--- config.mk ---
export PLATFORM = ihp-sg13g2
export DESIGN_NAME = dm_arbiter
export DESIGN_NICKNAME = d
export VERILOG_FILES = /design/src/rtl/dm_arbiter.sv
export SDC_FILE = /design/constraint.sdc
export NUM_CORES = 1
export LEC_CHECK = 0
export BUFFER_PORTS_ARGS = -buffer_cell sg13g2_buf_2
export CAP_MARGIN = 40
export CORE_MARGIN = 22
export CORE_UTILIZATION = 40
export DETAILED_ROUTE_END_ITERATION = 10
export HOLD_SLACK_MARGIN = 0.08
export PLACE_DENSITY = 0.71
export SLEW_MARGIN = 10
export SYNTH_ARGS = -nofsm -noshare
export SYNTH_HDL_FRONTEND = slang
export SYNTH_SLANG_ARGS = --single-unit
export TNS_END_PERCENT = 1
--- constraint.sdc ---
create_clock -name clk -period 3.7 [get_ports clk]
set_clock_uncertainty 0.05 [all_clocks]
set_input_delay 0.555 -clock clk [delete_from_list [all_inputs] [get_ports clk]]
set_output_delay 0.555 -clock clk [all_outputs]
set_load 0.03 [all_outputs]
--- src/rtl/dm_arbiter.sv ---
// -----------------------------------------------------------------------------
// dm_arbiter
// Two-port round-robin arbiter and access sequencer for the 4 KB word-addressed
// data memory. Port 0 is the CPU load/store path, port 1 a DMA/debug master.
// Both ports are serialised onto the memory's single addr/din/DMWr/dout
// interface using a req/ack handshake. A per-access lock lets one master keep
// the memory for multi-word sequences.
//
// Ports
//   clk, rst                  clock, asynchronous active-high reset
//   mN_req_i / mN_we_i        request (held until ack) / write-not-read
//   mN_lock_i                 keep priority after this access
//   mN_addr_i / mN_wdata_i    word address / write data (stable while req)
//   mN_rdata_o / mN_ack_o     read data (held) / one-cycle completion pulse
//   dm_addr_o, dm_din_o       memory address / write data
//   dm_dmwr_o                 memory write enable (memory writes on negedge)
//   dm_dout_i                 memory combinational read data
//   busy_o                    high during the single ACCESS cycle
//   gnt_id_o                  port owning the current/last access
// -----------------------------------------------------------------------------
module dm_arbiter #(
    parameter int AW = 10,
    parameter int DW = 32
) (
    input  logic          clk,
    input  logic          rst,
    input  logic          m0_req_i,
    input  logic          m0_we_i,
    input  logic          m0_lock_i,
    input  logic [AW-1:0] m0_addr_i,
    input  logic [DW-1:0] m0_wdata_i,
    output logic [DW-1:0] m0_rdata_o,
    output logic          m0_ack_o,
    input  logic          m1_req_i,
    input  logic          m1_we_i,
    input  logic          m1_lock_i,
    input  logic [AW-1:0] m1_addr_i,
    input  logic [DW-1:0] m1_wdata_i,
    output logic [DW-1:0] m1_rdata_o,
    output logic          m1_ack_o,
    output logic [AW-1:0] dm_addr_o,
    output logic [DW-1:0] dm_din_o,
    output logic          dm_dmwr_o,
    input  logic [DW-1:0] dm_dout_i,
    output logic          busy_o,
    output logic          gnt_id_o
);

    typedef enum logic [0:0] {
        ST_IDLE   = 1'b0,
        ST_ACCESS = 1'b1
    } state_t;

    state_t        state_q, state_d;
    logic          last_q, last_d;
    logic          locked_q, locked_d;
    logic          gnt_id_q, gnt_id_d;
    logic          busy_q, busy_d;
    logic [AW-1:0] dm_addr_q, dm_addr_d;
    logic [DW-1:0] dm_din_q, dm_din_d;
    logic          dm_dmwr_q, dm_dmwr_d;
    logic          m0_ack_q, m0_ack_d;
    logic          m1_ack_q, m1_ack_d;
    logic [DW-1:0] m0_rdata_q, m0_rdata_d;
    logic [DW-1:0] m1_rdata_q, m1_rdata_d;

    logic          elig0_s, elig1_s;
    logic          owner_elig_s, other_elig_s, owner_ack_s;
    logic          grant_s, winner_s;

    // A request presented in its own ack cycle is stale and must be ignored.
    assign elig0_s = m0_req_i & ~m0_ack_q;
    assign elig1_s = m1_req_i & ~m1_ack_q;

    // The lock owner is always the most recent winner.
    assign owner_elig_s = last_q ? elig1_s : elig0_s;
    assign other_elig_s = last_q ? elig0_s : elig1_s;
    assign owner_ack_s  = last_q ? m1_ack_q : m0_ack_q;

    // Grant selection: lock owner first, otherwise round-robin against last.
    always_comb begin
        grant_s  = 1'b0;
        winner_s = 1'b0;
        if (locked_q) begin
            // The owner cannot re-request during its own ack cycle, so hold
            // off for that one cycle instead of handing the memory away.
            if (owner_ack_s) begin
                grant_s  = 1'b0;
                winner_s = 1'b0;
            end else if (owner_elig_s) begin
                grant_s  = 1'b1;
                winner_s = last_q;
            end else if (other_elig_s) begin
                // Abandoned lock: the other port takes over and its own lock
                // input decides the new locked state at completion.
                grant_s  = 1'b1;
                winner_s = ~last_q;
            end else begin
                grant_s  = 1'b0;
                winner_s = 1'b0;
            end
        end else if (elig0_s && elig1_s) begin
            grant_s  = 1'b1;
            winner_s = ~last_q;
        end else if (elig0_s) begin
            grant_s  = 1'b1;
            winner_s = 1'b0;
        end else if (elig1_s) begin
            grant_s  = 1'b1;
            winner_s = 1'b1;
        end else begin
            grant_s  = 1'b0;
            winner_s = 1'b0;
        end
    end

    // State register.
    always_ff @(posedge clk or posedge rst) begin
        if (rst) begin
            state_q <= ST_IDLE;
        end else begin
            state_q <= state_d;
        end
    end

    // Next-state logic: ACCESS always lasts exactly one cycle.
    always_comb begin
        state_d = state_q;
        case (state_q)
            ST_IDLE: begin
                if (grant_s) begin
                    state_d = ST_ACCESS;
                end else begin
                    state_d = ST_IDLE;
                end
            end
            ST_ACCESS: state_d = ST_IDLE;
            default:   state_d = ST_IDLE;
        endcase
    end

    // Output next-values: latch the winner in IDLE, complete it in ACCESS.
    always_comb begin
        last_d     = last_q;
        locked_d   = locked_q;
        gnt_id_d   = gnt_id_q;
        busy_d     = 1'b0;
        dm_addr_d  = dm_addr_q;
        dm_din_d   = dm_din_q;
        dm_dmwr_d  = 1'b0;
        m0_ack_d   = 1'b0;
        m1_ack_d   = 1'b0;
        m0_rdata_d = m0_rdata_q;
        m1_rdata_d = m1_rdata_q;
        case (state_q)
            ST_IDLE: begin
                if (grant_s) begin
                    dm_addr_d = winner_s ? m1_addr_i  : m0_addr_i;
                    dm_din_d  = winner_s ? m1_wdata_i : m0_wdata_i;
                    dm_dmwr_d = winner_s ? m1_we_i    : m0_we_i;
                    gnt_id_d  = winner_s;
                    busy_d    = 1'b1;
                end else begin
                    dm_dmwr_d = 1'b0;
                    busy_d    = 1'b0;
                end
            end
            ST_ACCESS: begin
                last_d   = gnt_id_q;
                locked_d = gnt_id_q ? m1_lock_i : m0_lock_i;
                if (gnt_id_q) begin
                    m1_ack_d = 1'b1;
                    if (!dm_dmwr_q) begin
                        m1_rdata_d = dm_dout_i;
                    end else begin
                        m1_rdata_d = m1_rdata_q;
                    end
                end else begin
                    m0_ack_d = 1'b1;
                    if (!dm_dmwr_q) begin
                        m0_rdata_d = dm_dout_i;
                    end else begin
                        m0_rdata_d = m0_rdata_q;
                    end
                end
            end
            default: begin
                busy_d = 1'b0;
            end
        endcase
    end

    // Output and arbitration-history registers; last resets to 1 so port 0
    // wins the first tie.
    always_ff @(posedge clk or posedge rst) begin
        if (rst) begin
            last_q     <= 1'b1;
            locked_q   <= 1'b0;
            gnt_id_q   <= 1'b0;
            busy_q     <= 1'b0;
            dm_addr_q  <= {AW{1'b0}};
            dm_din_q   <= {DW{1'b0}};
            dm_dmwr_q  <= 1'b0;
            m0_ack_q   <= 1'b0;
            m1_ack_q   <= 1'b0;
            m0_rdata_q <= {DW{1'b0}};
            m1_rdata_q <= {DW{1'b0}};
        end else begin
            last_q     <= last_d;
            locked_q   <= locked_d;
            gnt_id_q   <= gnt_id_d;
            busy_q     <= busy_d;
            dm_addr_q  <= dm_addr_d;
            dm_din_q   <= dm_din_d;
            dm_dmwr_q  <= dm_dmwr_d;
            m0_ack_q   <= m0_ack_d;
            m1_ack_q   <= m1_ack_d;
            m0_rdata_q <= m0_rdata_d;
            m1_rdata_q <= m1_rdata_d;
        end
    end

    assign m0_rdata_o = m0_rdata_q;
    assign m0_ack_o   = m0_ack_q;
    assign m1_rdata_o = m1_rdata_q;
    assign m1_ack_o   = m1_ack_q;
    assign dm_addr_o  = dm_addr_q;
    assign dm_din_o   = dm_din_q;
    assign dm_dmwr_o  = dm_dmwr_q;
    assign busy_o     = busy_q;
    assign gnt_id_o   = gnt_id_q;

endmodule

==> results of run 1 <==
-- stage by stage --
step	instances	setup slack, ns	instance area, um2
CTS	625	1.67	12500
finish	625	1.68	12500
global placement	561	1.35	10900
floorplan	302	0.948	8850
detailed placement	561	1.28	10900
global route	625	1.53	12500
-- layer usage --
| layer | part of all wire (%) | vias to the layer above |
|---|---|---|
| Metal4 | 0.54 | 0 |
| Metal3 | 46 | 20 |
| Metal5 | 0 | - |
| Metal2 | 53 | 1601 |
| Metal1 | - | 1813 |
-- cell usage after synthesis --
library cell | instances | area share, %
mux2_1 | 147 | 30
dfrbpq_1 | 113 | 63
buf_2 | 6 | 0.62
buf_8 | 5 | 1.3
buf_16 | 4 | 2.1
mux2_2 | 4 | 0.90
and2_1 | 3 | 0.31
inv_1 | 3 | 0.18
nand2b_1 | 3 | 0.31
nor2b_1 | 3 | 0.31
a21oi_1 | 2 | 0.21
a221oi_1 | 2 | 0.33
nor2_1 | 2 | 0.16
buf_1 | 1 | 0.082
buf_4 | 1 | 0.16
nor2_2 | 1 | 0.12
o21ai_1 | 1 | 0.10
or2_1 | 1 | 0.10
-- worst paths after layout --
kind | from | to | slack [ns]
setup / recovery | m0_req_i | dm_din_o[20]$_DFFE_PP0P_ | 1.68
hold / removal | dm_addr_o[6]$_DFFE_PP0P_ | dm_addr_o[6]$_DFFE_PP0P_ | 0.26
setup reg to reg | m0_ack_o$_DFF_PP0_ | dm_din_o[20]$_DFFE_PP0P_ | 1.74
hold reg to reg | dm_addr_o[6]$_DFFE_PP0P_ | dm_addr_o[6]$_DFFE_PP0P_ | 0.26
max in group asynchronous | rst | m0_rdata_o[6]$_DFFE_PP0P_ | 2.18
min in group asynchronous | rst | dm_addr_o[7]$_DFFE_PP0P_ | 0.46
-- layout make-up --
cell class                 count  area, um2
sequential                   113       5540
multi-input combinational    169       2920
timing repair buffer         276       2430
fill                        1082       9380
inverter                       3       16.3
clock inverter                15       81.6
clock buffer                  49       1500
-- power groups by stage --
stage | clock (W) | sequential [W] | combinational, W
after detailed placement | 0 | 0.00274 | 0.00215
after floorplan | 0 | 0.00326 | 0.00100
after global placement | 0 | 0.00273 | 0.00211
after global routing | 0.00187 | 0.00279 | 0.00225
after CTS | 0.00180 | 0.00274 | 0.00215
final | 0.00178 | 0.00273 | 0.00212
-- cell families after synthesis --
family | after synthesis
multiplexers | 151
flip-flops | 113
buffers and inverters | 20
AND/OR/NAND/NOR | 13
AO/OA/AOI/OAI | 5
-- worst max-delay path: cells and delay by family --
family / cells / cell delay (ns)
compound gates: 1 / 0.64
buf+inv: 3 / 0.58
mux: 2 / 0.32
simple gates: 1 / 0.11
-- sequential cells by signal, indices dropped and copies added (netlist names) --
| name | cells |
|---|---|
| m1_ack_o | 1 |
| busy_o | 1 |
| locked_q | 1 |
| dm_dmwr_o | 1 |
| dm_din_o | 32 |
| m0_ack_o | 1 |
| m0_rdata_o | 32 |
| last_q | 1 |
| m1_rdata_o | 32 |
| gnt_id_o | 1 |
| dm_addr_o | 10 |
==> flow_summary.ini, run 1 <==
[status]
status = complete, but fails checks
failed_checks = fanout limit

[critical_path]
crit_path_end_kind = flop
arrival_ns = 2.20
worstPathRequired_ns = 3.89
critPathKind = primary input to flop
cp-start-kind = primary input
worstPathCellList = buf_2 -> or2_1 -> a221oi_1 -> buf_1 -> buf_2 -> mux2_1 -> mux2_1
slowest_delay_ns = 0.64
cp_max_fo = 8
cp_slowest_cell = a221oi_1
reg2reg_depth = 6

[layout]
diodes = 0
area_delta_synth_final_pct = 41.2
mostFrequentLayoutCells = 236 x buf_2, 147 x mux2_1, 113 x dfrbpq_1, 40 x buf_1, 33 x buf_8
layout_commonest_cell = buf_2
fin_nets = 736
drive_above_1_share_pct = 46.4
fin_util_pct = 57.1

[global_routing]
track_usage_pct = 7.43
gr-max-usage-layer = Metal2
grt_max_degree = 17
grt_overflow = 0
grt_pass1_vias = 3979
antenna_found_initial = 0
grt_pass1_wl_mm = 30.1
metal3_usage_pct = 12.4
metal2_usage_pct = 18.0
grtUsagemetal4_pct = 0

[synthesis]
seq_area_frac_synth_pct = 62.6
post_synth_num_cell_types = 18
avgSynthCellArea_um2 = 29.3
synthMuxAreaShare_pct = 31.1
yosys.area_share.simple_pct = 1.31
ys_ff_latch = 113
synth_compound_area_share_pct = 0.636
netlist_area_um2 = 8850
synth_warnings = 1
synthXorXnorAreaFrac_pct = 0
synthCells = 302
synth_comb_area_leader = multiplexers
syn-num-nets = 426

[pwr]
comb_power_share_pct = 32.0
p_sw_share_pct = 27.4
p_per_area_nw_per_um2 = 531
power_w = 0.00663
p_clk_share_pct = 26.8
intPower_w = 0.00482
p_seq_share_pct = 41.2
worst_ir_drop_vdd_mv = 3.88
p_switching_w = 0.00181
p_leak_nw = 708

[route]
viasPerCell = 5.49
metal2_length_mm = 11.0
antenna_left = 0
drt_iter0_drc = 131
drcViolationCount = 0
route.metal4.wl_um = 112
wl_metal3_mm = 9.61
wl_per_cell_um = 33.2
first_pass_iters = 4
num_vias = 3434
wl_mm = 20.7

[clocking]
cts_tree = built
cts-root-buf = buf_8
ctsHoldBuffers = 0
cts_setup_buffers = 0
clock_latency_ns = 0.36
clk_pin_slew_ns = 0.02
cts_sinks = 113
cts_made_buffers = 49
clockBufferDepth = 3
cts.htree.levels = 5
cts.repair.resized = 0

[floorplan]
rows = 39
die_h_um = 193
die_x_um = 193
core_um2 = 21900
dieArea_um2 = 37100
pin_count = 235
initial_core_util_pct = 40.5
tap-cell-count = 0

[sta]
fmax_mhz = 496
finalMaxSlewViolations = 0
fin_crit_sh_pct = 54.5
fin_crit_ns = 2.02
grt_setup_unrepaired = false
hold_violations = 0
setup_viol = 0
drv_fanout = 1
fin_tns_setup_ns = 0
hold_ws_ns = 0.263
max_slew_margin_pct = 68.3
worstMarginPinSlew_ns = 0.794

[run]
max_cap_viol_count = 0

[hold_path]
hold_depth = 1
hold_class = flop to flop

[placed_design]
port-buffer-count = 234
place_hpwl_mm = 16.8
place.gp.congestion = 0.619
No activity file was read; power rests on OpenSTA's default activity.
==> inputs of run 2 (changes only) <==
clock period = 1.88 ns   (was 3.7 ns; I/O delays follow)
==> run 2 against run 1 <==
Net effect:
- the run still ends with fanout limit unresolved
- core utilization grew 2.8 points
- register-to-register slack lost 1.3 ns
- critical endpoint is now dm_din_o[8]$_DFFE_PP0P_
- first-iteration DRC count grew 5.3%
- largest cell class unchanged
==> flow_summary.ini, run 2 (synthesis results as in run 1) <==
[placed_design]
place.gp.congestion = 0.627
port-buffer-count = 234
place_hpwl_mm = 16.7

[pwr]
p_seq_share_pct = 41.0
intPower_w = 0.00954
p_per_area_nw_per_um2 = 1000
comb_power_share_pct = 32.3
worst_ir_drop_vdd_mv = 7.47
p_sw_share_pct = 27.5
p_leak_nw = 682
p_switching_w = 0.00361
p_clk_share_pct = 26.7

[critical_path]
crit_path_end_kind = flop
worstPathRequired_ns = 2.07
critPathKind = flop to flop
cp-start-kind = flop
cp_max_fo = 8
arrival_ns = 1.66

[clocking]
cts.htree.levels = 5
clock_latency_ns = 0.36
cts_tree = built
clockBufferDepth = 3
clk_pin_slew_ns = 0.02
cts-root-buf = buf_8
cts_made_buffers = 49
cts_sinks = 113
cts_setup_buffers = 0

[status]
failed_checks = fanout limit
status = complete, but fails checks

[route]
wl_per_cell_um = 32.9
drcViolationCount = 0
num_vias = 3574
wl_mm = 21.9
first_pass_iters = 4
drt_iter0_drc = 138
viasPerCell = 5.38
antenna_left = 0

[global_routing]
grt_overflow = 0
grtUsagemetal4_pct = 0
metal2_usage_pct = 18.8
track_usage_pct = 7.84
metal3_usage_pct = 13.2
grt_max_degree = 17
antenna_found_initial = 0
grt_pass1_wl_mm = 31.6
grt_pass1_vias = 4143
gr-max-usage-layer = Metal2

[floorplan]
pin_count = 235
tap-cell-count = 0
dieArea_um2 = 37100
rows = 39
initial_core_util_pct = 40.5
die_x_um = 193
die_h_um = 193
core_um2 = 21900

[layout]
layout_commonest_cell = buf_2
area_delta_synth_final_pct = 48.0
mostFrequentLayoutCells = 244 x buf_2, 147 x mux2_1, 113 x dfrbpq_1, 37 x buf_1, 33 x buf_8
fin_nets = 775
diodes = 0
drive_above_1_share_pct = 45.3

[sta]
hold_ws_ns = 0.132
grt_setup_unrepaired = false
worstMarginPinSlew_ns = 0.453
hold_violations = 0
finalMaxSlewViolations = 0
max_slew_margin_pct = 81.9
fmax_mhz = 679
fin_tns_setup_ns = 0
fin_crit_ns = 1.47
drv_fanout = 1
setup_viol = 0
fin_crit_sh_pct = 78.3

[run]
max_cap_viol_count = 0

[hold_path]
hold_class = primary input to flop
==> run 2: changes by cell type in the layout (fill, tap and decap cells not counted), sizes merged <==
cell	before	now
buf	325	332
dlygate4sd3	0	32
==> run 2: final timing paths <==
kind	from	to	cells past startpoint	slack [ns]
worst max-delay path	last_q$_DFFE_PP1P_	dm_din_o[8]$_DFFE_PP0P_	6	0.41
worst min-delay path	m1_lock_i	locked_q$_DFFE_PP0P_	3	0.13
worst max register to register	last_q$_DFFE_PP1P_	dm_din_o[8]$_DFFE_PP0P_	6	0.41
worst min register to register	dm_din_o[5]$_DFFE_PP0P_	dm_din_o[5]$_DFFE_PP0P_	1	0.26
max in group asynchronous	rst	m1_rdata_o[21]$_DFFE_PP0P_	5	1.04
min in group asynchronous	rst	dm_din_o[27]$_DFFE_PP0P_	3	0.33
==> run 2: final cells by class <==
cell class / count / area (um2)
Clock inverter: 15 / 81.6
Clock buffer: 49 / 1500
Multi-Input combinational cell: 169 / 2920
Sequential cell: 113 / 5540
Timing Repair Buffer: 315 / 3030
Fill cell: 1043 / 8770
Inverter: 3 / 18.1
==> run 2: critical path, stage by stage (launching register included) <==
cell and delay (ns):
dfrbpq_1 0.21, mux2_1 0.17, a221oi_1 0.17, buf_1 0.15, buf_2 0.16, buf_1 0.23, mux2_1 0.21
==> run 2: power groups by stage <==
stage	registers, W	logic, W	clock network [W]
2_1_floorplan	0.00641	0.00197	0
3_3_place_gp	0.00538	0.00420	0
3_5_place_dp	0.00540	0.00423	0
4_1_cts	0.00540	0.00428	0.00356
5_1_grt	0.00549	0.00451	0.00369
6_report	0.00539	0.00424	0.00352
==> run 2: per-stage QoR <==
stage / utilization [%] / cells / instance area (um2) / power, W / setup WS (ns)
2_1_floorplan: - / 302 / 8850 / 0.00838 / 0.350
3_3_place_gp: 50.2 / 568 / 11000 / 0.00957 / 0.330
3_5_place_dp: 50.2 / 568 / 11000 / 0.00963 / 0.276
4_1_cts: 59.9 / 664 / 13100 / 0.0132 / 0.409
5_1_grt: 59.9 / 664 / 13100 / 0.0137 / 0.305
6_report: 59.9 / 664 / 13100 / 0.0132 / 0.408
==> run 2: what timing repair did <==
action / in CTS / in global routing
hold buffers: 32 / 0
endpoints found under the hold margin: 61 / 0
gates resized for setup: 0 / 0
==> run 2: layer usage <==
layer   routed length (um)  part of all wire, %
Metal5                   0                    0
Metal4                  68                 0.31
Metal3               10300                   47
Metal2               11500                   53
==> inputs of run 3 (changes only) <==
PLACE_DENSITY = 0.74   (was 0.71)
clock period = 1.3 ns   (was 1.88 ns; I/O delays follow)
==> run 3 against run 2 <==
Net effect:
- the run still ends with fanout limit unresolved
- first-iteration DRC count is 48% higher
- design area rose by 13%
- core utilization grew 7.9 points
- critical endpoint is now dm_din_o[25]$_DFFE_PP0P_
- non-clock buffer count is 98 higher
- clock-buffer cell count unchanged
==> flow_summary.ini, run 3 (synthesis results as in run 1) <==
[status]
status = complete, but fails checks
failed_checks = fanout limit

[route]
num_vias = 4099
wl_mm = 25.2
drcViolationCount = 0
wl_per_cell_um = 33.1
viasPerCell = 5.38
drt_iter0_drc = 204
antenna_left = 0
first_pass_iters = 4

[clocking]
cts.htree.levels = 5
cts_tree = built
cts-root-buf = buf_8
clockBufferDepth = 3
cts_sinks = 113
cts_made_buffers = 49
clock_latency_ns = 0.36
clk_pin_slew_ns = 0.02

[layout]
layout_commonest_cell = buf_2
fin_nets = 873
mostFrequentLayoutCells = 242 x buf_2, 147 x mux2_1, 119 x dlygate4sd3_1, 111 x dfrbpq_1, 41 x buf_8
area_delta_synth_final_pct = 67.5
drive_above_1_share_pct = 41.6
final_cell_area_um2 = 14800
diodes = 0

[global_routing]
grt_pass1_vias = 4639
grt_max_degree = 17
grt_overflow = 0
track_usage_pct = 8.93
antenna_found_initial = 0
grt_pass1_wl_mm = 36.2

[critical_path]
cp.buffers_inverters = 2
arrival_ns = 1.45
slowest_delay_ns = 0.20
cp-start-kind = flop
critPathKind = flop to flop
crit_path_end_kind = flop
cp_top_family = multiplexers
regToRegSetupSlack_ns = 0.03
worstPathRequired_ns = 1.49
worstPathCellList = or2_1 -> a221oi_1 -> buf_2 -> buf_4 -> mux2_1 -> mux2_1
cp_max_fo = 7
cp_slowest_cell = a221oi_1
crit_path_frequent_cell = mux2_1

[floorplan]
tap-cell-count = 0
pin_count = 235
rows = 39
die_h_um = 193
die_x_um = 193
dieArea_um2 = 37100
initial_core_util_pct = 40.5
core_um2 = 21900

[sta]
max_slew_margin_pct = 90.5
worstMarginPinSlew_ns = 0.238
fin_crit_ns = 1.27
finalMaxSlewViolations = 0
drv_fanout = 1
grt_setup_unrepaired = true
setup_viol = 0
fin_crit_sh_pct = 97.6
hold_ws_ns = 0.115
hold_violations = 0
fmax_mhz = 788

[placed_design]
place_hpwl_mm = 17.0
placed_area_um2 = 11100
port-buffer-count = 234
place.gp.congestion = 0.609

[pwr]
p_leak_nw = 616
p_per_area_nw_per_um2 = 1330
worst_ir_drop_vdd_mv = 20.8

[hold_path]
hold_class = primary input to flop

[run]
max_cap_viol_count = 0
## run 3: changes by cell type in the layout (fill, tap and decap cells not counted), moves of 2 or more
cell           change
dlygate4sd3_1     +87
buf_8              +8
buf_4              +7
buf_1              -3
buf_2              -2
dfrbpq_1           -2
dfrbpq_2           +2
## run 3: metrics by stage
step	total power (W)	util, %	cells	worst slack, ns	setup TNS, ns
finish	0.0197	67.8	762	0.0310	0
global route	0.0204	67.8	762	-0.0272	-0.204
CTS	0.0195	66.6	749	0.00274	0
detailed placement	0.0141	50.8	570	-0.0625	-1.37
global placement	0.0140	50.8	570	-0.0243	-0.430
floorplan	0.0121	-	302	0.0813	0
## run 3: worst reg2reg max path, stage delays in order (launching register included)
cell and delay, ns:
dfrbpq_2 0.19, or2_1 0.10, a221oi_1 0.20, buf_2 0.15
buf_4 0.13, mux2_1 0.19, mux2_1 0.13
## run 3: report_power, final
group	internal, W	switching (W)	total [W]
registers	0.00718	0.000643	0.00782
clock network	0.00367	0.00142	0.00509
logic	0.00343	0.00334	0.00677
total	0.0143	0.00540	0.0197
## run 3: worst paths after layout
| check | cells past startpoint | start | to |
|---|---|---|---|
| max | 6 | m0_ack_o$_DFF_PP0_ | dm_din_o[25]$_DFFE_PP0P_ |
| min | 4 | m0_lock_i | locked_q$_DFFE_PP0P_ |
| max reg2reg | 6 | m0_ack_o$_DFF_PP0_ | dm_din_o[25]$_DFFE_PP0P_ |
| min reg2reg | 1 | dm_din_o[23]$_DFFE_PP0P_ | dm_din_o[23]$_DFFE_PP0P_ |
| max in group asynchronous | 4 | rst | m1_rdata_o[20]$_DFFE_PP0P_ |
| min in group asynchronous | 3 | rst | dm_din_o[21]$_DFFE_PP0P_ |
## run 3: repair_timing
| item | CTS | global route |
|---|---|---|
| hold buffers | 112 | 7 |
| setup endpoints to repair | 16 | 40 |
| cloned | 0 | 0 |
| pin swaps | 1 | 2 |
| setup buffers | 3 | 6 |
| endpoints found under the hold margin | 106 | 5 |
| gates resized for setup | 2 | 13 |
## run 3: cell type report
cell class                      instances  area [um2]
Fill cell                             921        7050
Inverter                                3        21.8
Timing Repair Buffer                  413        4750
Multi-Input combinational cell        169        2920
Clock buffer                           49        1500
Clock inverter                         15        81.6
Sequential cell                       113        5540
## run 3: layer usage
metal   global-route usage, %  wire length (um)  vias up
Metal1                      -                 -     2079
Metal2                   23.0             14200     1962
Metal3                   13.4             10500       58
Metal4                  0.488               510        0
Metal5                      0                 0        -
